This run uses the ASAP7 PDK with modified .lib files. The gates' delay, capacitance and power values were changed, so the results differ from those of the original ASAP7. The other PDK files (.lef, .gds, wire RC) are unchanged.

`src/rtl/bf16_pkg.sv`:
```
// Shared bfloat16 definitions: word layout, operand classes and constants.
// Used by the multiplier pipeline now and by the adder rework later.
package bf16_pkg;

    localparam int EXP_W  = 8;
    localparam int MAN_W  = 7;
    localparam int WORD_W = 1 + EXP_W + MAN_W;

    localparam int                BF16_BIAS    = 127;
    localparam logic [WORD_W-1:0] BF16_QNAN    = 16'h7FC0;
    localparam logic [EXP_W-1:0]  BF16_EXP_MAX = 8'hFF;

    typedef struct packed {
        logic             sign;
        logic [EXP_W-1:0] exp;
        logic [MAN_W-1:0] man;
    } bf16_t;

    typedef enum logic [1:0] {ZERO, NORM, INF, NAN} bf16_class_e;

    // Subnormals are flushed, so any zero exponent counts as zero.
    function automatic bf16_class_e bf16_classify(input bf16_t x);
        if (x.exp == '0)
            return ZERO;
        else if (x.exp == BF16_EXP_MAX)
            return (x.man == '0) ? INF : NAN;
        else
            return NORM;
    endfunction

endpackage

```
`src/rtl/bf16_mul_pipe_if.sv`:
```
// Valid/ready operand and result stream of the bf16 multiplier.
// master = the side feeding operands and consuming products; slave = multiplier.
interface bf16_mul_pipe_if;
    import bf16_pkg::*;

    logic              in_valid;
    logic              in_ready;
    logic [WORD_W-1:0] a;
    logic [WORD_W-1:0] b;
    logic              out_valid;
    logic              out_ready;
    logic [WORD_W-1:0] c;
    logic [2:0]        flags;

    modport master (
        output in_valid, a, b, out_ready,
        input  in_ready, out_valid, c, flags
    );

    modport slave (
        input  in_valid, a, b, out_ready,
        output in_ready, out_valid, c, flags
    );

endinterface

```
`src/rtl/bf16_round_pack.sv`:
```
// Combinational normalize/round/pack of a raw 8x8 significand product.
// BF16_MUL_RNE_EN selects round-to-nearest-even; otherwise the result is truncated.
module bf16_round_pack
    import bf16_pkg::*;
(
    input  logic               sign,
    input  logic signed [9:0]  esum,
    input  logic [15:0]        p,
    output logic [WORD_W-1:0]  c,
    output logic               overflow,
    output logic               underflow
);

    logic [MAN_W-1:0] man_n;
    logic [MAN_W-1:0] man_r;
    logic signed [9:0] exp_n;
    logic signed [9:0] exp_r;

`ifdef BF16_MUL_RNE_EN
    logic       guard;
    logic       sticky;
    logic       round_up;
    logic [7:0] man_sum;
`endif

    // Pick the mantissa window depending on whether the product reached 2.0.
    always_comb begin
        man_n = p[13:7];
        exp_n = esum;
`ifdef BF16_MUL_RNE_EN
        guard  = p[6];
        sticky = |p[5:0];
`endif
        if (p[15]) begin
            man_n = p[14:8];
            exp_n = esum + 10'sd1;
`ifdef BF16_MUL_RNE_EN
            guard  = p[7];
            sticky = |p[6:0];
`endif
        end
    end

`ifdef BF16_MUL_RNE_EN
    // Round half to even; a carry out of the mantissa bumps the exponent.
    always_comb begin
        round_up = guard && (sticky || man_n[0]);
        man_sum  = {1'b0, man_n} + {7'b0, round_up};
        man_r    = man_sum[6:0];
        exp_r    = exp_n;
        if (man_sum[7]) begin
            man_r = '0;
            exp_r = exp_n + 10'sd1;
        end
    end
`else
    assign man_r = man_n;
    assign exp_r = exp_n;
`endif

    // Saturate to infinity or flush to zero when the exponent leaves the normal range.
    always_comb begin
        c         = {sign, exp_r[7:0], man_r};
        overflow  = 1'b0;
        underflow = 1'b0;
        if (exp_r >= 10'sd255) begin
            c        = {sign, BF16_EXP_MAX, 7'h00};
            overflow = 1'b1;
        end else if (exp_r <= 10'sd0) begin
            c         = {sign, 15'h0000};
            underflow = 1'b1;
        end
    end

endmodule

```
`src/rtl/bf16_mul_pipe.sv`:
```
// Three-stage bfloat16 multiplier with a global valid/ready stall.
// Stages: unpack/classify, 8x8 multiply, normalize/round/pack into the output register.
// Rounding mode comes from BF16_MUL_RNE_EN (see bf16_round_pack).
module bf16_mul_pipe
    import bf16_pkg::*;
(
    input logic              clk,
    input logic              rst_n,
    bf16_mul_pipe_if.slave   bus
);

    localparam logic signed [9:0] ESUM_BIAS = 10'(BF16_BIAS);

    bf16_t op_a;
    bf16_t op_b;
    logic  adv;

    logic              v1;
    logic              sign1;
    bf16_class_e       cls_a1;
    bf16_class_e       cls_b1;
    logic signed [9:0] esum1;
    logic [7:0]        sig_a1;
    logic [7:0]        sig_b1;

    logic              v2;
    logic              sign2;
    bf16_class_e       cls_a2;
    bf16_class_e       cls_b2;
    logic signed [9:0] esum2;
    logic [15:0]       prod2;

    logic [WORD_W-1:0] rp_c;
    logic              rp_ovf;
    logic              rp_unf;
    logic              any_nan;
    logic              any_inf;
    logic              any_zero;
    logic [WORD_W-1:0] res_c;
    logic [2:0]        res_flags;

    logic              out_valid_q;
    logic [WORD_W-1:0] c_q;
    logic [2:0]        flags_q;

    assign op_a          = bus.a;
    assign op_b          = bus.b;
    assign adv           = !out_valid_q || bus.out_ready;
    assign bus.in_ready  = adv;
    assign bus.out_valid = out_valid_q;
    assign bus.c         = c_q;
    assign bus.flags     = flags_q;

    // Stage 1: register sign, operand classes, biased exponent sum and significands.
    always_ff @(posedge clk or negedge rst_n) begin
        if (!rst_n) begin
            v1     <= 1'b0;
            sign1  <= 1'b0;
            cls_a1 <= ZERO;
            cls_b1 <= ZERO;
            esum1  <= '0;
            sig_a1 <= '0;
            sig_b1 <= '0;
        end else if (adv) begin
            v1     <= bus.in_valid;
            sign1  <= op_a.sign ^ op_b.sign;
            cls_a1 <= bf16_classify(op_a);
            cls_b1 <= bf16_classify(op_b);
            esum1  <= $signed({2'b00, op_a.exp}) + $signed({2'b00, op_b.exp}) - ESUM_BIAS;
            sig_a1 <= {1'b1, op_a.man};
            sig_b1 <= {1'b1, op_b.man};
        end
    end

    // Stage 2: full significand product, with class/sign/exponent carried alongside.
    always_ff @(posedge clk or negedge rst_n) begin
        if (!rst_n) begin
            v2     <= 1'b0;
            sign2  <= 1'b0;
            cls_a2 <= ZERO;
            cls_b2 <= ZERO;
            esum2  <= '0;
            prod2  <= '0;
        end else if (adv) begin
            v2     <= v1;
            sign2  <= sign1;
            cls_a2 <= cls_a1;
            cls_b2 <= cls_b1;
            esum2  <= esum1;
            prod2  <= sig_a1 * sig_b1;
        end
    end

    bf16_round_pack u_round_pack (
        .sign      (sign2),
        .esum      (esum2),
        .p         (prod2),
        .c         (rp_c),
        .overflow  (rp_ovf),
        .underflow (rp_unf)
    );

    assign any_nan  = (cls_a2 == NAN)  || (cls_b2 == NAN);
    assign any_inf  = (cls_a2 == INF)  || (cls_b2 == INF);
    assign any_zero = (cls_a2 == ZERO) || (cls_b2 == ZERO);

    // Special operands override the arithmetic result and its range flags.
    always_comb begin
        res_c     = rp_c;
        res_flags = {1'b0, rp_ovf, rp_unf};
        if (any_nan || (any_inf && any_zero)) begin
            res_c     = BF16_QNAN;
            res_flags = 3'b100;
        end else if (any_inf) begin
            res_c     = {sign2, BF16_EXP_MAX, 7'h00};
            res_flags = 3'b000;
        end else if (any_zero) begin
            res_c     = {sign2, 15'h0000};
            res_flags = 3'b000;
        end
    end

    // Stage 3: output register, held while the consumer stalls; bubbles leave c untouched.
    always_ff @(posedge clk or negedge rst_n) begin
        if (!rst_n) begin
            out_valid_q <= 1'b0;
            c_q         <= '0;
            flags_q     <= '0;
        end else if (adv) begin
            out_valid_q <= v2;
            if (v2) begin
                c_q     <= res_c;
                flags_q <= res_flags;
            end
        end
    end

endmodule

```
`src/flat_wrapper.sv`:
```
// flat-port wrapper written by rule: the top's interface ports become plain ports
module bf16_mul_pipe_flat import bf16_pkg::*;
  (clk, rst_n, bus_in_valid, bus_a, bus_b, bus_out_ready, bus_in_ready, bus_out_valid, bus_c, bus_flags);
  bf16_mul_pipe_if bus_i ();
  input logic clk;
  input logic rst_n;
  input wire logic [$bits(bus_i.in_valid)-1:0] bus_in_valid;
  input wire logic [$bits(bus_i.a)-1:0] bus_a;
  input wire logic [$bits(bus_i.b)-1:0] bus_b;
  input wire logic [$bits(bus_i.out_ready)-1:0] bus_out_ready;
  output wire logic [$bits(bus_i.in_ready)-1:0] bus_in_ready;
  output wire logic [$bits(bus_i.out_valid)-1:0] bus_out_valid;
  output wire logic [$bits(bus_i.c)-1:0] bus_c;
  output wire logic [$bits(bus_i.flags)-1:0] bus_flags;
  assign bus_i.in_valid = bus_in_valid;
  assign bus_i.a = bus_a;
  assign bus_i.b = bus_b;
  assign bus_i.out_ready = bus_out_ready;
  assign bus_in_ready = bus_i.in_ready;
  assign bus_out_valid = bus_i.out_valid;
  assign bus_c = bus_i.c;
  assign bus_flags = bus_i.flags;
  bf16_mul_pipe u_core (.clk(clk), .rst_n(rst_n), .bus(bus_i));
endmodule
```
`config.mk`:
```
export PLATFORM = asap7
export DESIGN_NAME = bf16_mul_pipe_flat
export DESIGN_NICKNAME = d
export VERILOG_FILES = /design/src/rtl/bf16_pkg.sv /design/src/rtl/bf16_mul_pipe_if.sv /design/src/rtl/bf16_round_pack.sv /design/src/rtl/bf16_mul_pipe.sv /design/src/flat_wrapper.sv
export SDC_FILE = /design/constraint.sdc
export NUM_CORES = 1
export LEC_CHECK = 0
export BUFFER_PORTS_ARGS = -buffer_cell BUFx2_ASAP7_75t_R
export CAP_MARGIN = 20
export CORE_MARGIN = 2.5
export CORE_UTILIZATION = 55
export CORNER = WC
export CTS_CLUSTER_DIAMETER = 15
export DETAILED_ROUTE_END_ITERATION = 7
export PLACE_DENSITY_LB_ADDON = 0.1
export SETUP_SLACK_MARGIN = 40.0
export SLEW_MARGIN = 0
export SYNTH_ARGS = -nofsm -noshare
export SYNTH_HDL_FRONTEND = slang
export SYNTH_SLANG_ARGS = --single-unit
export WC_NLDM_LIB_FILES = /design/modified/asap7sc7p5t_AO_RVT_SS_nldm_211120.lib /design/modified/asap7sc7p5t_INVBUF_RVT_SS_nldm_220122.lib /design/modified/asap7sc7p5t_OA_RVT_SS_nldm_211120.lib /design/modified/asap7sc7p5t_SIMPLE_RVT_SS_nldm_211120.lib /design/modified/asap7sc7p5t_SEQ_RVT_SS_nldm_220123.lib
```
`constraint.sdc`:
```
# times in ps, capacitances in fF
create_clock -name clk -period 870 [get_ports clk]
set_input_delay 130.5 -clock clk [delete_from_list [all_inputs] [get_ports clk]]
set_output_delay 130.5 -clock clk [all_outputs]
set_load 3 [all_outputs]
```
`asap7_excerpts/config.mk`:
```
# From asap7/config.mk (excerpt)
# The design's config.mk overrides what is set with ?=.
export DONT_USE_CELLS          = *x1p*_ASAP7* *xp*_ASAP7*
export DONT_USE_CELLS          += SDF* ICG*
export IO_PLACER_H             ?= M4
export IO_PLACER_V             ?= M5
export PLACE_DENSITY ?= 0.60
export MIN_ROUTING_LAYER       ?= M2
export MIN_CLK_ROUTING_LAYER   ?= M4
export MAX_ROUTING_LAYER       ?= M7
```
`asap7_excerpts/tech.lef`:
```
# From asap7/lef/asap7_tech_1x_201209.lef (excerpt)
LAYER M1
  TYPE ROUTING ;
  DIRECTION VERTICAL ;
  PITCH 0.036 ;
  WIDTH 0.018 ;
END M1
LAYER M2
  TYPE ROUTING ;
  DIRECTION HORIZONTAL ;
  WIDTH 0.018 ;
  PITCH 0.045 0.036 ;
END M2
LAYER M3
  TYPE ROUTING ;
  DIRECTION VERTICAL ;
  PITCH 0.036 ;
  WIDTH 0.018 ;
END M3
LAYER M4
  TYPE ROUTING ;
  DIRECTION HORIZONTAL ;
  PITCH 0.048 ;
  WIDTH 0.024 ;
END M4
LAYER M5
  TYPE ROUTING ;
  DIRECTION VERTICAL ;
  PITCH 0.048 ;
  WIDTH 0.024 ;
END M5
LAYER M6
  TYPE ROUTING ;
  DIRECTION HORIZONTAL ;
  PITCH 0.064 ;
  WIDTH 0.032 ;
END M6
LAYER M7
  TYPE ROUTING ;
  DIRECTION VERTICAL ;
  PITCH 0.064 ;
  WIDTH 0.032 ;
  TYPE ROUTING ;
  DIRECTION VERTICAL ;
END M7
# From asap7/lef/asap7sc7p5t_28_R_1x_220121a.lef (excerpt)
SITE asap7sc7p5t
  CLASS CORE ;
  SIZE 0.054 BY 0.270 ;
END asap7sc7p5t
```
`asap7_excerpts/setRC.tcl`:
```
# From asap7/setRC.tcl (excerpt)
# Resistance in kohm and capacitance in fF, per um of wire. Final timing uses extracted values instead.
set_layer_rc -layer M2 -resistance 4.62311E-02 -capacitance 1.84542E-01
set_layer_rc -layer M3 -resistance 3.63251E-02 -capacitance 1.53955E-01
set_layer_rc -layer M4 -resistance 2.03083E-02 -capacitance 1.89434E-01
set_layer_rc -layer M5 -resistance 1.93005E-02 -capacitance 1.71593E-01
set_layer_rc -layer M6 -resistance 1.18619E-02 -capacitance 1.76146E-01
set_layer_rc -layer M7 -resistance 1.25311E-02 -capacitance 1.47030E-01
set_wire_rc -signal -resistance 3.23151E-02 -capacitance 1.73323E-01
set_wire_rc -clock -resistance 5.13971E-02 -capacitance 1.44549E-01
```
`asap7_excerpts/modified/cells.lib`:
```
/* modified .lib: these are not the original PDK's values */
/* An excerpt, not the whole library; the values are the modified ones that the flow read. Cells:
   for some kinds of gate, the type with the most total area after synthesis of run 1. It also
   covers part of the worst setup path after layout of run 1. Delay tables are given for some arcs
   of that path, cut to the rows and columns near its slews and loads. Of an arc's conditions, only
   those that set its delay on the path are kept. The other tables are samples, cut to their first
   index points. Units and nominal conditions, the same in each file, are given once. Everything
   else is left out. */
/* /design/modified/asap7sc7p5t_AO_RVT_SS_nldm_211120.lib (modified) */
library (asap7sc7p5t_AO_RVT_SS_nldm_211120) {
  delay_model : table_lookup;
  capacitive_load_unit (1,ff);
  leakage_power_unit : "1pW";
  time_unit : "1ps";
  voltage_unit : "1V";
  input_threshold_pct_fall : 50;
  input_threshold_pct_rise : 50;
  nom_voltage : 0.63;
  output_threshold_pct_fall : 50;
  output_threshold_pct_rise : 50;
  slew_lower_threshold_pct_fall : 10;
  slew_lower_threshold_pct_rise : 10;
  slew_upper_threshold_pct_fall : 90;
  slew_upper_threshold_pct_rise : 90;
  lu_table_template (delay_template_7x7_x1) {
    variable_1 : input_net_transition;
    variable_2 : total_output_net_capacitance;
  }
  cell (AO21x1_ASAP7_75t_R) {
    area : 0.08748;
    leakage_power () {
      value : 893.519;
    }
    pin (Y) {
      direction : output;
      function : "(A1 * A2) + (B)";
      max_capacitance : 46.08;
    }
    pin (A1) {
      direction : input;
      capacitance : 0.571102;
    }
    pin (A2) {
      direction : input;
      capacitance : 0.58636;
    }
    pin (B) {
      direction : input;
      capacitance : 0.587347;
    }
  }
  cell (AO221x1_ASAP7_75t_R) {
    area : 0.1458;
    pin (Y) {
      direction : output;
      function : "(A1 * A2) + (B1 * B2) + (C)";
      max_capacitance : 46.08;
      timing () {
        related_pin : "B2";
        timing_sense : positive_unate;
        timing_type : combinational;
        when : "(A1 * !A2 * B1 * !C)";
        cell_fall (delay_template_7x7_x1) {
          index_1 ("20, 40");
          index_2 ("1.44, 2.88");
          values ( \
            "30.1402, 35.4874", \
            "33.4341, 38.8196" \
          );
        }
      }
    }
    pin (A1) {
      direction : input;
      capacitance : 0.485242;
    }
    pin (A2) {
      direction : input;
      capacitance : 0.449181;
    }
    pin (B1) {
      direction : input;
      capacitance : 0.536858;
    }
    pin (B2) {
      direction : input;
      capacitance : 0.500678;
    }
    pin (C) {
      direction : input;
      capacitance : 0.497163;
    }
  }
}
/* /design/modified/asap7sc7p5t_INVBUF_RVT_SS_nldm_220122.lib (modified) */
library (asap7sc7p5t_INVBUF_RVT_SS_nldm_211120) {
  lu_table_template (delay_template_7x7_x1) {
    variable_1 : input_net_transition;
    variable_2 : total_output_net_capacitance;
  }
  cell (BUFx2_ASAP7_75t_R) {
    area : 0.0729;
    leakage_power () {
      value : 1433.28;
    }
    pin (Y) {
      direction : output;
      function : "A";
      max_capacitance : 92.16;
    }
    pin (A) {
      direction : input;
      capacitance : 0.69897;
    }
  }
  cell (BUFx6f_ASAP7_75t_R) {
    area : 0.1458;
    pin (Y) {
      direction : output;
      function : "A";
      max_capacitance : 184.32;
      timing () {
        related_pin : "A";
        timing_sense : positive_unate;
        timing_type : combinational;
        cell_fall (delay_template_7x7_x1) {
          index_1 ("10, 20, 40, 80");
          index_2 ("11.52, 23.04");
          values ( \
            "34.5691, 44.6739", \
            "38.2165, 48.3116", \
            "45.1593, 55.2184", \
            "55.9898, 66.2808" \
          );
        }
      }
    }
    pin (A) {
      direction : input;
      capacitance : 1.54455;
    }
  }
  cell (INVx1_ASAP7_75t_R) {
    area : 0.04374;
    leakage_power () {
      value : 403.08;
    }
    pin (Y) {
      direction : output;
      function : "!A";
      max_capacitance : 46.08;
      timing () {
        related_pin : "A";
        timing_sense : negative_unate;
        timing_type : combinational;
        cell_rise (delay_template_7x7_x1) {
          index_1 ("20, 40, 80");
          index_2 ("0.72, 1.44");
          values ( \
            "9.5823, 12.6181", \
            "12.7057, 16.9005", \
            "16.8398, 22.6809" \
          );
        }
      }
    }
    pin (A) {
      direction : input;
      capacitance : 0.810272;
    }
  }
}
/* /design/modified/asap7sc7p5t_OA_RVT_SS_nldm_211120.lib (modified) */
library (asap7sc7p5t_OA_RVT_SS_nldm_211120) {
  lu_table_template (delay_template_7x7_x1) {
    variable_1 : input_net_transition;
    variable_2 : total_output_net_capacitance;
  }
  cell (OA21x2_ASAP7_75t_R) {
    area : 0.10206;
    leakage_power () {
      value : 2221.16;
    }
    pin (Y) {
      direction : output;
      function : "(A1 * B) + (A2 * B)";
      max_capacitance : 92.16;
    }
    pin (A1) {
      direction : input;
      capacitance : 0.538655;
    }
    pin (A2) {
      direction : input;
      capacitance : 0.57007;
    }
    pin (B) {
      direction : input;
      capacitance : 0.558188;
    }
  }
  cell (OA31x2_ASAP7_75t_R) {
    area : 0.2187;
    pin (Y) {
      direction : output;
      function : "(A1 * B1) + (A2 * B1) + (A3 * B1)";
      max_capacitance : 92.16;
      timing () {
        related_pin : "A2";
        timing_sense : positive_unate;
        timing_type : combinational;
        cell_rise (delay_template_7x7_x1) {
          index_1 ("10, 20, 40");
          index_2 ("1.44, 2.88, 5.76");
          values ( \
            "37.1835, 43.1431, 53.2933", \
            "40.1579, 46.1282, 56.276", \
            "46.8044, 52.758, 62.775" \
          );
        }
      }
    }
    pin (A1) {
      direction : input;
      capacitance : 0.862208;
    }
    pin (A2) {
      direction : input;
      capacitance : 0.866679;
    }
    pin (A3) {
      direction : input;
      capacitance : 1.05429;
    }
    pin (B1) {
      direction : input;
      capacitance : 0.489466;
    }
  }
}
/* /design/modified/asap7sc7p5t_SIMPLE_RVT_SS_nldm_211120.lib (modified) */
library (asap7sc7p5t_SIMPLE_RVT_SS_nldm_211120) {
  lu_table_template (delay_template_7x7_x1) {
    variable_1 : input_net_transition;
    variable_2 : total_output_net_capacitance;
  }
  power_lut_template (power_template_7x7_x1) {
    variable_1 : input_transition_time;
    variable_2 : total_output_net_capacitance;
  }
  cell (AND2x2_ASAP7_75t_R) {
    area : 0.08748;
    leakage_power () {
      value : 1806.77;
    }
    pin (Y) {
      direction : output;
      function : "(A * B)";
      max_capacitance : 92.16;
      timing () {
        related_pin : "A";
        timing_sense : positive_unate;
        timing_type : combinational;
        cell_rise (delay_template_7x7_x1) {
          index_1 ("10, 20");
          index_2 ("1.44, 2.88");
          values ( \
            "24.7002, 29.413", \
            "26.8771, 31.5752" \
          );
        }
      }
    }
    pin (A) {
      direction : input;
      capacitance : 0.58622;
    }
    pin (B) {
      direction : input;
      capacitance : 0.642408;
    }
  }
  cell (FAx1_ASAP7_75t_R) {
    area : 0.20412;
    leakage_power () {
      value : 3017.77;
    }
    pin (CON) {
      direction : output;
      function : "(!A * !B) + (!A * !CI) + (!B * !CI)";
      max_capacitance : 46.08;
      internal_power () {
        related_pin : "CI";
        when : "(!A * B)";
        rise_power (power_template_7x7_x1) {
          index_1 ("5, 10");
          index_2 ("0.72, 1.44");
          values ( \
            "0.206679, 0.207415", \
            "0.205419, 0.20669" \
          );
        }
      }
    }
    pin (SN) {
      direction : output;
      function : "(A * B * !CI) + (A * !B * CI) + (!A * B * CI) + (!A * !B * !CI)";
      max_capacitance : 46.08;
      timing () {
        related_pin : "B";
        timing_sense : non_unate;
        timing_type : combinational;
        cell_fall (delay_template_7x7_x1) {
          index_1 ("10, 20, 40, 80");
          index_2 ("0.72, 1.44, 2.88");
          values ( \
            "47.3494, 65.3478, 100.928", \
            "49.3857, 67.5308, 103.384", \
            "53.9799, 72.0384, 107.702", \
            "63.7019, 82.1437, 117.309" \
          );
        }
      }
    }
    pin (A) {
      direction : input;
      capacitance : 1.66461;
    }
    pin (B) {
      direction : input;
      capacitance : 1.82137;
    }
    pin (CI) {
      direction : input;
      capacitance : 1.38214;
    }
  }
  cell (NAND2x1_ASAP7_75t_R) {
    area : 0.08748;
    leakage_power () {
      value : 1019.9;
    }
    pin (Y) {
      direction : output;
      function : "(!A) + (!B)";
      max_capacitance : 46.08;
      timing () {
        related_pin : "A";
        timing_sense : negative_unate;
        timing_type : combinational;
        cell_rise (delay_template_7x7_x1) {
          index_1 ("5, 10");
          index_2 ("0.72, 1.44");
          values ( \
            "8.60483, 11.3333", \
            "9.55001, 12.3019" \
          );
        }
      }
    }
    pin (A) {
      direction : input;
      capacitance : 1.28561;
    }
    pin (B) {
      direction : input;
      capacitance : 1.28498;
    }
  }
  cell (NOR2x1_ASAP7_75t_R) {
    area : 0.08748;
    leakage_power () {
      value : 1325.48;
    }
    pin (Y) {
      direction : output;
      function : "(!A * !B)";
      max_capacitance : 46.08;
      timing () {
        related_pin : "A";
        timing_sense : negative_unate;
        timing_type : combinational;
        cell_rise (delay_template_7x7_x1) {
          index_1 ("5, 10, 20");
          index_2 ("0.72, 1.44, 2.88");
          values ( \
            "13.5264, 18.037, 26.9597", \
            "15.1095, 19.6536, 28.613", \
            "17.8501, 22.4281, 31.4421" \
          );
        }
      }
      internal_power () {
        related_pin : "B";
        rise_power (power_template_7x7_x1) {
          index_1 ("5, 10, 20");
          index_2 ("0.72, 1.44, 2.88");
          values ( \
            "0.202341, 0.205286, 0.206903", \
            "0.196916, 0.200448, 0.203403", \
            "0.19254, 0.195413, 0.199825" \
          );
        }
      }
    }
    pin (A) {
      direction : input;
      capacitance : 1.21286;
    }
    pin (B) {
      direction : input;
      capacitance : 1.23279;
    }
  }
  cell (OR3x1_ASAP7_75t_R) {
    area : 0.08748;
    leakage_power () {
      value : 588.853;
    }
    pin (Y) {
      direction : output;
      function : "(A) + (B) + (C)";
      max_capacitance : 46.08;
      timing () {
        related_pin : "B";
        timing_sense : positive_unate;
        timing_type : combinational;
        cell_fall (delay_template_7x7_x1) {
          index_1 ("20, 40, 80");
          index_2 ("1.44, 2.88, 5.76");
          values ( \
            "46.0255, 54.151, 68.1084", \
            "49.9558, 58.0468, 72.0188", \
            "56.9047, 65.2855, 79.3728" \
          );
        }
      }
    }
    pin (A) {
      direction : input;
      capacitance : 0.637048;
    }
    pin (B) {
      direction : input;
      capacitance : 0.592647;
    }
    pin (C) {
      direction : input;
      capacitance : 0.593252;
    }
  }
  cell (TIEHIx1_ASAP7_75t_R) {
    area : 0.04374;
    leakage_power () {
      value : 0.665827;
    }
    pin (H) {
      direction : output;
      function : "1";
    }
  }
  cell (XNOR2x2_ASAP7_75t_R) {
    area : 0.16038;
    leakage_power () {
      value : 2886.36;
    }
    pin (Y) {
      direction : output;
      function : "(A * B) + (!A * !B)";
      max_capacitance : 92.16;
      timing () {
        related_pin : "A";
        timing_sense : negative_unate;
        timing_type : combinational;
        when : "!B";
        cell_rise (delay_template_7x7_x1) {
          index_1 ("10, 20");
          index_2 ("1.44, 2.88, 5.76");
          values ( \
            "24.6743, 27.556, 32.8517", \
            "26.05, 28.9369, 34.2398" \
          );
        }
      }
    }
    pin (A) {
      direction : input;
      capacitance : 1.09165;
    }
    pin (B) {
      direction : input;
      capacitance : 1.03914;
    }
  }
}
/* /design/modified/asap7sc7p5t_SEQ_RVT_SS_nldm_220123.lib (modified) */
library (asap7sc7p5t_SEQ_RVT_SS_nldm_220123) {
  lu_table_template (delay_template_7x7) {
    variable_1 : input_net_transition;
    variable_2 : total_output_net_capacitance;
  }
  power_lut_template (passive_power_template_7x1) {
    variable_1 : input_transition_time;
  }
  cell (DFFASRHQNx1_ASAP7_75t_R) {
    area : 0.37908;
    leakage_power () {
      value : 2362.59;
    }
    pin (QN) {
      direction : output;
      function : "IQN";
      max_capacitance : 46.08;
      timing () {
        related_pin : "CLK";
        timing_sense : non_unate;
        timing_type : rising_edge;
        cell_fall (delay_template_7x7) {
          index_1 ("20, 40, 80");
          index_2 ("1.44, 2.88");
          values ( \
            "62.8516, 72.2258", \
            "67.4084, 76.789", \
            "74.7028, 84.084" \
          );
        }
      }
    }
    pin (CLK) {
      direction : input;
      capacitance : 0.494739;
      internal_power () {
        when : "(!D * !RESETN * !SETN * !QN)";
        rise_power (passive_power_template_7x1) {
          index_1 ("5, 10");
          values ( \
            "0.418168, 0.415071" \
          );
        }
      }
    }
    pin (D) {
      direction : input;
      capacitance : 0.601705;
    }
    pin (RESETN) {
      direction : input;
      capacitance : 0.802588;
    }
    pin (SETN) {
      direction : input;
      capacitance : 1.17011;
    }
    ff (IQN,IQNN) {
      clear : "!SETN";
      clocked_on : "CLK";
      next_state : "!D";
      preset : "!RESETN";
    }
  }
}
```
# results with the modified .lib
# ---- Use of the excerpt's cells after synthesis of run 1
# cell n area_um2
set synth_cell_usage {}
lappend synth_cell_usage {DFFASRHQNx1 76 28.810}
lappend synth_cell_usage {NOR2x1 87 7.611}
lappend synth_cell_usage {FAx1 36 7.348}
lappend synth_cell_usage {XNOR2x2 35 5.613}
lappend synth_cell_usage {AO21x1 53 4.636}
lappend synth_cell_usage {INVx1 89 3.893}
lappend synth_cell_usage {OA21x2 33 3.368}
lappend synth_cell_usage {AND2x2 33 2.887}
lappend synth_cell_usage {NAND2x1 26 2.274}
lappend synth_cell_usage {OR3x1 18 1.575}
lappend synth_cell_usage {BUFx2 21 1.531}
lappend synth_cell_usage {BUFx6f 8 1.166}
lappend synth_cell_usage {OA31x2 2 0.437}
lappend synth_cell_usage {AO221x1 2 0.292}
lappend synth_cell_usage {TIEHIx1 1 0.044}
lappend synth_cell_usage {{types not in the excerpt (22)} 125 15.222}
lappend synth_cell_usage {total 645 86.707}

# ---- Slew, load and delay along the final worst setup path of run 1
# With extracted wires. A load is pins plus wire; the timer also models wire resistance, so a delay can differ from the table's value at that load.
dict set report layout_launch {
  path_kind {reg-to-reg}
  launch_clk_at_ps 101.0
}
# cell arc edges wire_delay_in_ps input_transition_ps load_cap_fF arc_delay_ps out_arrival_ps
set layout_arcs {}
lappend layout_arcs {DFFASRHQNx1 {CLK to QN} {rise to fall} 0.0 38.9 1.56 67.9 168.9}
lappend layout_arcs {BUFx6f {A to Y} {fall to fall} 0.1 30.3 11.62 41.5 210.5}
lappend layout_arcs {BUFx2 {A to Y} {fall to fall} 0.7 27.9 1.24 35.4 246.6}
lappend layout_arcs {BUFx2 {A to Y} {fall to fall} 0.1 14.2 1.11 30.0 276.8}
lappend layout_arcs {BUFx2 {A to Y} {fall to fall} 0.1 13.3 0.80 28.7 305.6}
lappend layout_arcs {BUFx2 {A to Y} {fall to fall} 0.1 11.7 0.99 28.8 334.5}
lappend layout_arcs {BUFx2 {A to Y} {fall to fall} 0.1 12.7 0.72 28.3 362.8}
lappend layout_arcs {BUFx2 {A to Y} {fall to fall} 0.0 11.4 2.16 32.4 395.2}
lappend layout_arcs {OR2x2 {A to Y} {fall to fall} 0.3 18.9 1.16 34.3 429.8}
lappend layout_arcs {XNOR2x2 {A to Y} {fall to rise} 0.0 17.3 1.81 26.4 456.3}
lappend layout_arcs {AND2x2 {A to Y} {rise to rise} 0.1 12.4 2.24 27.7 484.1}
lappend layout_arcs {FAx1 {B to SN} {rise to fall} 0.3 20.1 1.24 62.2 546.6}
lappend layout_arcs {INVx1 {A to Y} {fall to rise} 0.2 53.0 0.49 12.5 559.3}
lappend layout_arcs {OA211x2 {B to Y} {rise to rise} 0.0 14.4 2.46 44.2 603.5}
lappend layout_arcs {OAI21x1 {B to Y} {rise to fall} 0.1 29.6 1.33 21.0 624.6}
lappend layout_arcs {OA211x2 {A2 to Y} {fall to fall} 0.1 22.7 2.80 56.6 681.2}
lappend layout_arcs {AO221x1 {B2 to Y} {fall to fall} 0.2 30.1 2.70 36.3 717.8}
lappend layout_arcs {OR3x1 {B to Y} {fall to fall} 0.3 23.4 4.11 60.6 778.7}
lappend layout_arcs {AOI211x1 {A1 to Y} {fall to rise} 0.1 48.6 3.44 32.1 811.0}
lappend layout_arcs {OA21x2 {A2 to Y} {rise to rise} 0.1 52.4 0.98 40.2 851.4}
lappend layout_arcs {OA31x2 {A2 to Y} {rise to rise} 0.1 15.8 0.80 36.3 887.7}
dict set report layout_capture {
  t_arrival_ps 887.8
  required_time_ps 949.8
  path_slack_ps 62.1
}

# results with the modified .lib
==> reports/results.ini, run 1 <==
[synthesis]
synth_top_area_share_pct = 33.2
synthArstFlopShare_pct = 100
synth_adder_area_share_pct = 9.84
yosys.area_share.simple_pct = 22.1
syn_inst = 645
yosys-top-cells-area = DFFASRHQNx1 (33%), NOR2x1 (8.8%), FAx1 (8.5%)
synth.most_common_cell = INVx1
synth_comb_area_leader = simple AND/OR/NAND/NOR gates
avgSynthCellArea_sq_um = 0.134
synth_compound_area_share_pct = 17.1
syn_area_sq_um = 86.7
yosys_warnings = 1
synthXorXnorAreaFrac_pct = 9.43
ys_top_cells_by_count = INVx1 (89), NOR2x1 (87), DFFASRHQNx1 (76)
synth_flop_cell = DFFASRHQNx1
ys_ff_latch = 76
synth-seq-area-share_pct = 33.2
yosysTopAreaCell = DFFASRHQNx1
ys_types = 37

[critical_path]
worst_r2r_path_depth = 20
r2r_start = u_core.sig_a1[2]$_DFFE_PN0P_
cp.required_ps = 950
setup.worst_path.class = flop to flop
r2r_slack_ps = 62
crit_path_start_kind = flop
r2r-end = u_core.prod2[14]$_DFFE_PN0P_
crit_path_end_kind = flop
crit_arrival_ps = 888
path_max_fanout = 9

[place]
gp_congestion = 0.553
dp_hpwl_um = 1240
io_buffers = 56
place_area_sq_um = 94.8

[floorplanning]
die_h_um = 17.6
rows = 45
core-area_sq_um = 152
die_x_um = 17.6
die_area_sq_um = 308
io_pins = 57
start_util_pct = 57.2

[run_status]
status = finished clean

[routing]
wl_per_cell_um = 1.74
routed_wl_um = 1570
drt_drc_violations_left = 0
drtAntennaViolNets = 0
drt_iter0_drc = 201
drt_pass1_iterations = 3
viasPerCell = 6.46
vias = 5838

[hold_path]
hp-class = primary input to flop
worstHoldStart = bus_in_valid
whs_endpoint = u_core.v1$_DFFE_PN0P_
whs_path_depth = 2

[power]
total_power_mw = 1.01
power.static_leakage_nw = 706
power_density_nw_per_um2 = 10100
ir_drop_mv = 4.08

[global_route]
grt_pass1_wl_um = 2600
first_global_vias = 5440
grt_overflow = 0
grt_usage_pct = 6.36
grt_max_degree = 48

[final_layout]
finalInstanceArea_sq_um = 100
layout.nets = 881
antenna_cells = 0
drive_gt1_share_pct = 34.9
synthToLayoutAreaGrowth_pct = 15.7

[sta]
relSlewSlack_pct = 23.8
tightest_slew_ps = 244
drv_slew = 0
hold_viol_final = 0
layout_min_cycle_time_ps = 808
tns_ps = 0
max_freq_mhz = 1240
final-setup-viol-count = 0
fin_crit_sh_pct = 92.9
skew_ps = 9.51
rsz0062_at_grt = yes

[clock_tree]
clock_latency_ps = 103
clockBufferDepth = 2
htreeDepth = 3
cts_tree = done
root_buffer = BUFx4
clk_pin_slew_ps = 41
cts_buffers = 9
clock-sinks = 76
ctsHoldBuffers = 0

[run]
cap_violations = 0

area by class of cell:
class / instances / area, sq um
Multi-Input combinational cell: 445 / 50.9
Clock buffer: 14 / 1.94
Fill cell: 826 / 51.3
Tap cell: 90 / 2.62
Inverter: 89 / 3.91
Sequential cell: 76 / 28.8
Timing Repair Buffer: 112 / 8.69
Tie cell: 76 / 3.32
Clock inverter: 2 / 0.146
logic make-up after synthesis:
group | count (synthesis)
AOI/OAI and AO/OA | 138
xor gates and xnor gates | 51
adders and majority gates | 45
buffers and inverters | 123
DFF | 76
other | 1
and+or+nand+nor | 211
flip-flops by register name, summed over array words and instances, names as in the netlist, 3 cells and up:
register and flops:
u_core.esum2 10, u_core.bus.c 16, u_core.sig_b1 8, u_core.prod2 9, u_core.bus.flags 3, u_core.sig_a1 7
u_core.esum1 10
worst max-delay path: stages (launching register included):
cell and delay (ps):
DFFASRHQNx1 68, BUFx6f 42, BUFx2 35, BUFx2 30, BUFx2 29, BUFx2 29, BUFx2 28, BUFx2 32
OR2x2 34, XNOR2x2 26, AND2x2 28, FAx1 62, INVx1 13, OA211x2 44, OAI21x1 21, OA211x2 57
AO221x1 36, OR3x1 61, AOI211x1 32, OA21x2 40, OA31x2 36
metal layers:
layer  wire (um)  global-route usage (%)  share of wire, %  up-vias
M3           762                    12.4                48      318
M4           194                    3.01                12       25
M1             -                       -                 -     2252
M2           596                    14.3                38     3243
M5            19                    1.34               1.2        0
M7             0                       0                 0        -
M6             0                       0                 0        0
what timing repair did:
action	CTS	global route
setup endpoints to repair	2	2
endpoints found under the hold margin	0	0
setup buffers	24	17
pin swaps	2	16
gates resized for setup	0	2
how the worst max path moves through the flow:
stage	from	to	slack, ps	cells after the start
2_1_floorplan	u_core.sig_a1[5]$_DFFE_PN0P_	u_core.prod2[14]$_DFFE_PN0P_	17	18
3_3_place_gp	u_core.sig_b1[3]$_DFFE_PN0P_	u_core.prod2[14]$_DFFE_PN0P_	32	16
3_5_place_dp	u_core.sig_b1[3]$_DFFE_PN0P_	u_core.prod2[14]$_DFFE_PN0P_	11	16
4_1_cts	u_core.sig_a1[1]$_DFFE_PN0P_	u_core.prod2[14]$_DFFE_PN0P_	42	15
5_1_grt	u_core.sig_a1[3]$_DFFE_PN0P_	u_core.prod2[14]$_DFFE_PN0P_	37	18
6_report	u_core.sig_a1[2]$_DFFE_PN0P_	u_core.prod2[14]$_DFFE_PN0P_	62	20
cells in the final DEF, fill, tap and decap left out, drive strengths merged, types with 6 or more instances in the layout:
| master | Yosys | layout |
|---|---|---|
| OR2 | 13 | 13 |
| OR3 | 18 | 18 |
| AND2 | 33 | 33 |
| OA211 | 6 | 6 |
| INV | 89 | 91 |
| OR5 | 6 | 6 |
| AO21 | 53 | 53 |
| AOI21 | 15 | 15 |
| XNOR2 | 35 | 35 |
| OR4 | 8 | 8 |
| AND4 | 6 | 6 |
| OA21 | 33 | 33 |
| FA | 36 | 36 |
| BUF | 34 | 126 |
| NAND2 | 26 | 26 |
| AND3 | 7 | 7 |
| DFFASRHQN | 76 | 76 |
| OAI21 | 14 | 14 |
| NOR2 | 89 | 89 |
| OAI22 | 7 | 7 |
| MAJ | 9 | 9 |
| TIEHI | 1 | 76 |
| XOR2 | 16 | 16 |
metrics by stage:
stage | instances | setup WS, ps | util, % | hold slack (ps)
after floorplan | 720 | 17.5 | - | 50.5
after global placement | 847 | 31.5 | 62.5 | 51.9
after detailed placement | 847 | 11.5 | 62.5 | 53.5
after CTS | 887 | 42.0 | 65.3 | 47.1
after global routing | 904 | 37.2 | 66.2 | 44.0
final | 904 | 62.1 | 66.2 | 49.3
where the power goes:
| group | switching (mW) | total (mW) | internal, mW |
|---|---|---|---|
| combinational | 0.259 | 0.660 | 0.401 |
| sequential | 0.0364 | 0.265 | 0.229 |
| clock | 0.0327 | 0.0893 | 0.0566 |
| total | 0.328 | 1.01 | 0.686 |
(Power assumes the default switching activity.)
==> inputs of run 2 (changes only) <==
CORE_ASPECT_RATIO = 1.75   (was not set)
GPL_TIMING_DRIVEN = 0   (was not set)
# results with the modified .lib
==> run 2 against run 1 <==
Die area is 1.6% higher. Critical path depth fell by 1. Largest cell class unchanged. Clock skew is 0.78 ps lower. Highest routed layer unchanged. Critical endpoint unchanged. Flip-flop and latch count unchanged. Clock power fell by 17%. Design area is 3.9% higher. Global-route usage up 0.62 points.
==> reports/results.ini, run 2 (synthesized netlist as in run 1, its figures left out) <==
[clock_tree]
root_buffer = BUFx4
htreeDepth = 3  ; unchanged
clk_pin_slew_ps = 46  ; +6 ps
cts_tree = done
clock_latency_ps = 102  ; about the same
clock-sinks = 76  ; unchanged
cts_buffers = 9  ; unchanged
clockBufferDepth = 2  ; unchanged

[sta]
drv_slew = 0  ; unchanged
rsz0062_at_grt = yes
final-setup-viol-count = 0  ; unchanged
hold_viol_final = 0  ; unchanged
layout_min_cycle_time_ps = 834  ; +25.6 ps
tns_ps = 0  ; unchanged
fin_crit_sh_pct = 95.8  ; +2.9 points
relSlewSlack_pct = 58.3  ; +34 points
max_freq_mhz = 1200  ; -3.1%
tightest_slew_ps = 134  ; -110 ps
skew_ps = 8.73  ; -0.776 ps

[power]
intPower_uw = 676  ; -1.5%
ir_drop_mv = 4.19  ; +2.8%
power_frac_comb_pct = 67.4  ; +2.4 points
power_density_nw_per_um2 = 9740  ; -3.8%
p_switching_uw = 337  ; +2.9%
switching_share_pct = 33.3  ; +0.97 points
pwr-share-seq_pct = 25.3  ; -0.9 points
power.static_leakage_nw = 756  ; +7.0%
power_frac_clock_pct = 7.3  ; -1.5 points

[final_layout]
final_common_cell = BUFx2
multiInputGateArea_sq_um = 51.2  ; +0.75%
largest_reg_flops = 16  ; unchanged
synthToLayoutAreaGrowth_pct = 20.1
layout.nets = 901  ; +2.3%
fin_util_pct = 68.0  ; +1.9 points
seq_area_sq_um = 28.8  ; unchanged
drive_gt1_share_pct = 37.3  ; +2.4 points
fillers = 826  ; unchanged
antenna_cells = 0  ; unchanged
layout_common_cells = BUFx2 (99), INVx1 (89), NOR2x1 (79), DFFASRHQNx1 (76), TIEHIx1 (76)

[global_route]
grt_overflow = 0  ; unchanged
busiest_layer = M3
grtUsagem4_pct = 1.38  ; -1.6 points
gr-usage-m3_pct = 18.1  ; +5.7 points
grtUsagem2_pct = 11.3  ; -3.0 points
grt_pass1_wl_um = 2850  ; +9.9%
grt_usage_pct = 6.98  ; +0.62 points
first_global_vias = 5981  ; +9.9%
grt_max_degree = 32  ; -33%

[critical_path]
cp_common_cell = FAx1
cp_top_family = adder cells
crit_arrival_ps = 914  ; +27 ps
setup.worst_path.class = flop to flop
path_cells = BUFx6f > NOR2x2 > FAx1 > INVx1 > FAx1 > INVx1 > FAx1 > INVx1 > FAx1 > BUFx2 > XOR2x2 > NAND2x1 > AND2x2 > OA21x2 > AO221x2 > OR3x2 > AOI211x1 > OA21x2 > OA31x2
crit_buf_inv = 5  ; -3
path_max_fanout = 6  ; -3
max_stage_delay_ps = 88  ; +20 ps
cp.required_ps = 951  ; about the same
crit_path_end_kind = flop
cp_slowest_cell = FAx1
crit_path_start_kind = flop

[routing]
drtAntennaViolNets = 0  ; unchanged
vias = 5954  ; +2.0%
wl_per_cell_um = 1.87  ; +7.5%
drt_iter0_drc = 100  ; -50%
drt_drc_violations_left = 0  ; unchanged
viasPerCell = 6.24  ; -3.4%
routed_wl_um = 1780  ; +13%
drt_pass1_iterations = 3  ; unchanged

[run_status]
status = finished clean

[floorplanning]
die_h_um = 21.6  ; +23%
start_util_pct = 56.6  ; -0.57 points
rows = 60  ; +33%
die_x_um = 14.5  ; -17%
core-area_sq_um = 153  ; +1.0%
die_area_sq_um = 313  ; +1.6%
io_pins = 57  ; unchanged

[place]
gp_congestion = 0.544  ; -1.6%
dp_hpwl_um = 1460  ; +18%
io_buffers = 56  ; unchanged

[hold_path]
hp-class = flop to flop

[run]
cap_violations = 0  ; unchanged

-- run 2: changes by cell type in the layout (fill, tap and decap cells not counted), sizes merged --
cell	change
BUF	+16
INV	+4
-- run 2: power groups by stage --
stage	clock, mW	sequential, mW	combinational (mW)
floorplan	0	0.259	0.563
global placement	0	0.262	0.613
detailed placement	0	0.262	0.622
CTS	0.0743	0.257	0.680
global route	0.0767	0.259	0.709
finish	0.0739	0.257	0.684
-- run 2: through the flow --
step	hold slack (ps)	instance area, sq um	worst slack (ps)	cells	power (mW)
after detailed placement	52.1	98.4	-43.3	898	0.885
after floorplan	50.5	90.3	17.5	720	0.821
after global placement	52.8	97.9	-31.1	896	0.875
after global routing	43.7	104	11.4	954	1.04
final	44.5	104	36.4	954	1.01
after CTS	43.7	104	40.1	950	1.01
-- run 2: what timing repair did --
action	in CTS	in global routing
setup buffers	36	4
pin swaps	16	15
endpoints found under the setup margin	3	3
hold buffers	0	0
resized for setup	17	4
-- run 2: final cells by class --
class	count	area share, %
buffer	34	3.55
sequential	76	27.7
multi-input combinational	445	49.2
inverter	89	3.74
timing repair buffer	98	7.67
clock inverter	6	0.518
clock buffer	10	1.13
tap	120	3.36
tie	76	3.19
-- run 2: path summary, 6_finish.rpt --
path	startpoint	end	slack, ps	depth (start not counted)
worst min register to register	u_core.esum1[0]$_DFFE_PN0P_	u_core.esum2[0]$_DFFE_PN0P_	44	1
min in group asynchronous	rst_n	u_core.bus.c[0]$_DFFE_PN0P_	63	1
worst max-delay path	u_core.sig_a1[5]$_DFFE_PN0P_	u_core.prod2[14]$_DFFE_PN0P_	36	19
max in group asynchronous	rst_n	u_core.sig_a1[3]$_DFFE_PN0P_	640	3
worst max register to register	u_core.sig_a1[5]$_DFFE_PN0P_	u_core.prod2[14]$_DFFE_PN0P_	36	19
worst min-delay path	u_core.esum1[0]$_DFFE_PN0P_	u_core.esum2[0]$_DFFE_PN0P_	44	1
-- run 2: metal layers --
layer  routed length [um]  vias up
M1                      -     2288
M2                    505     3388
M3                   1090      236
M4                    101       42
M5                     85        0
M6                      0        0
M7                      0        -
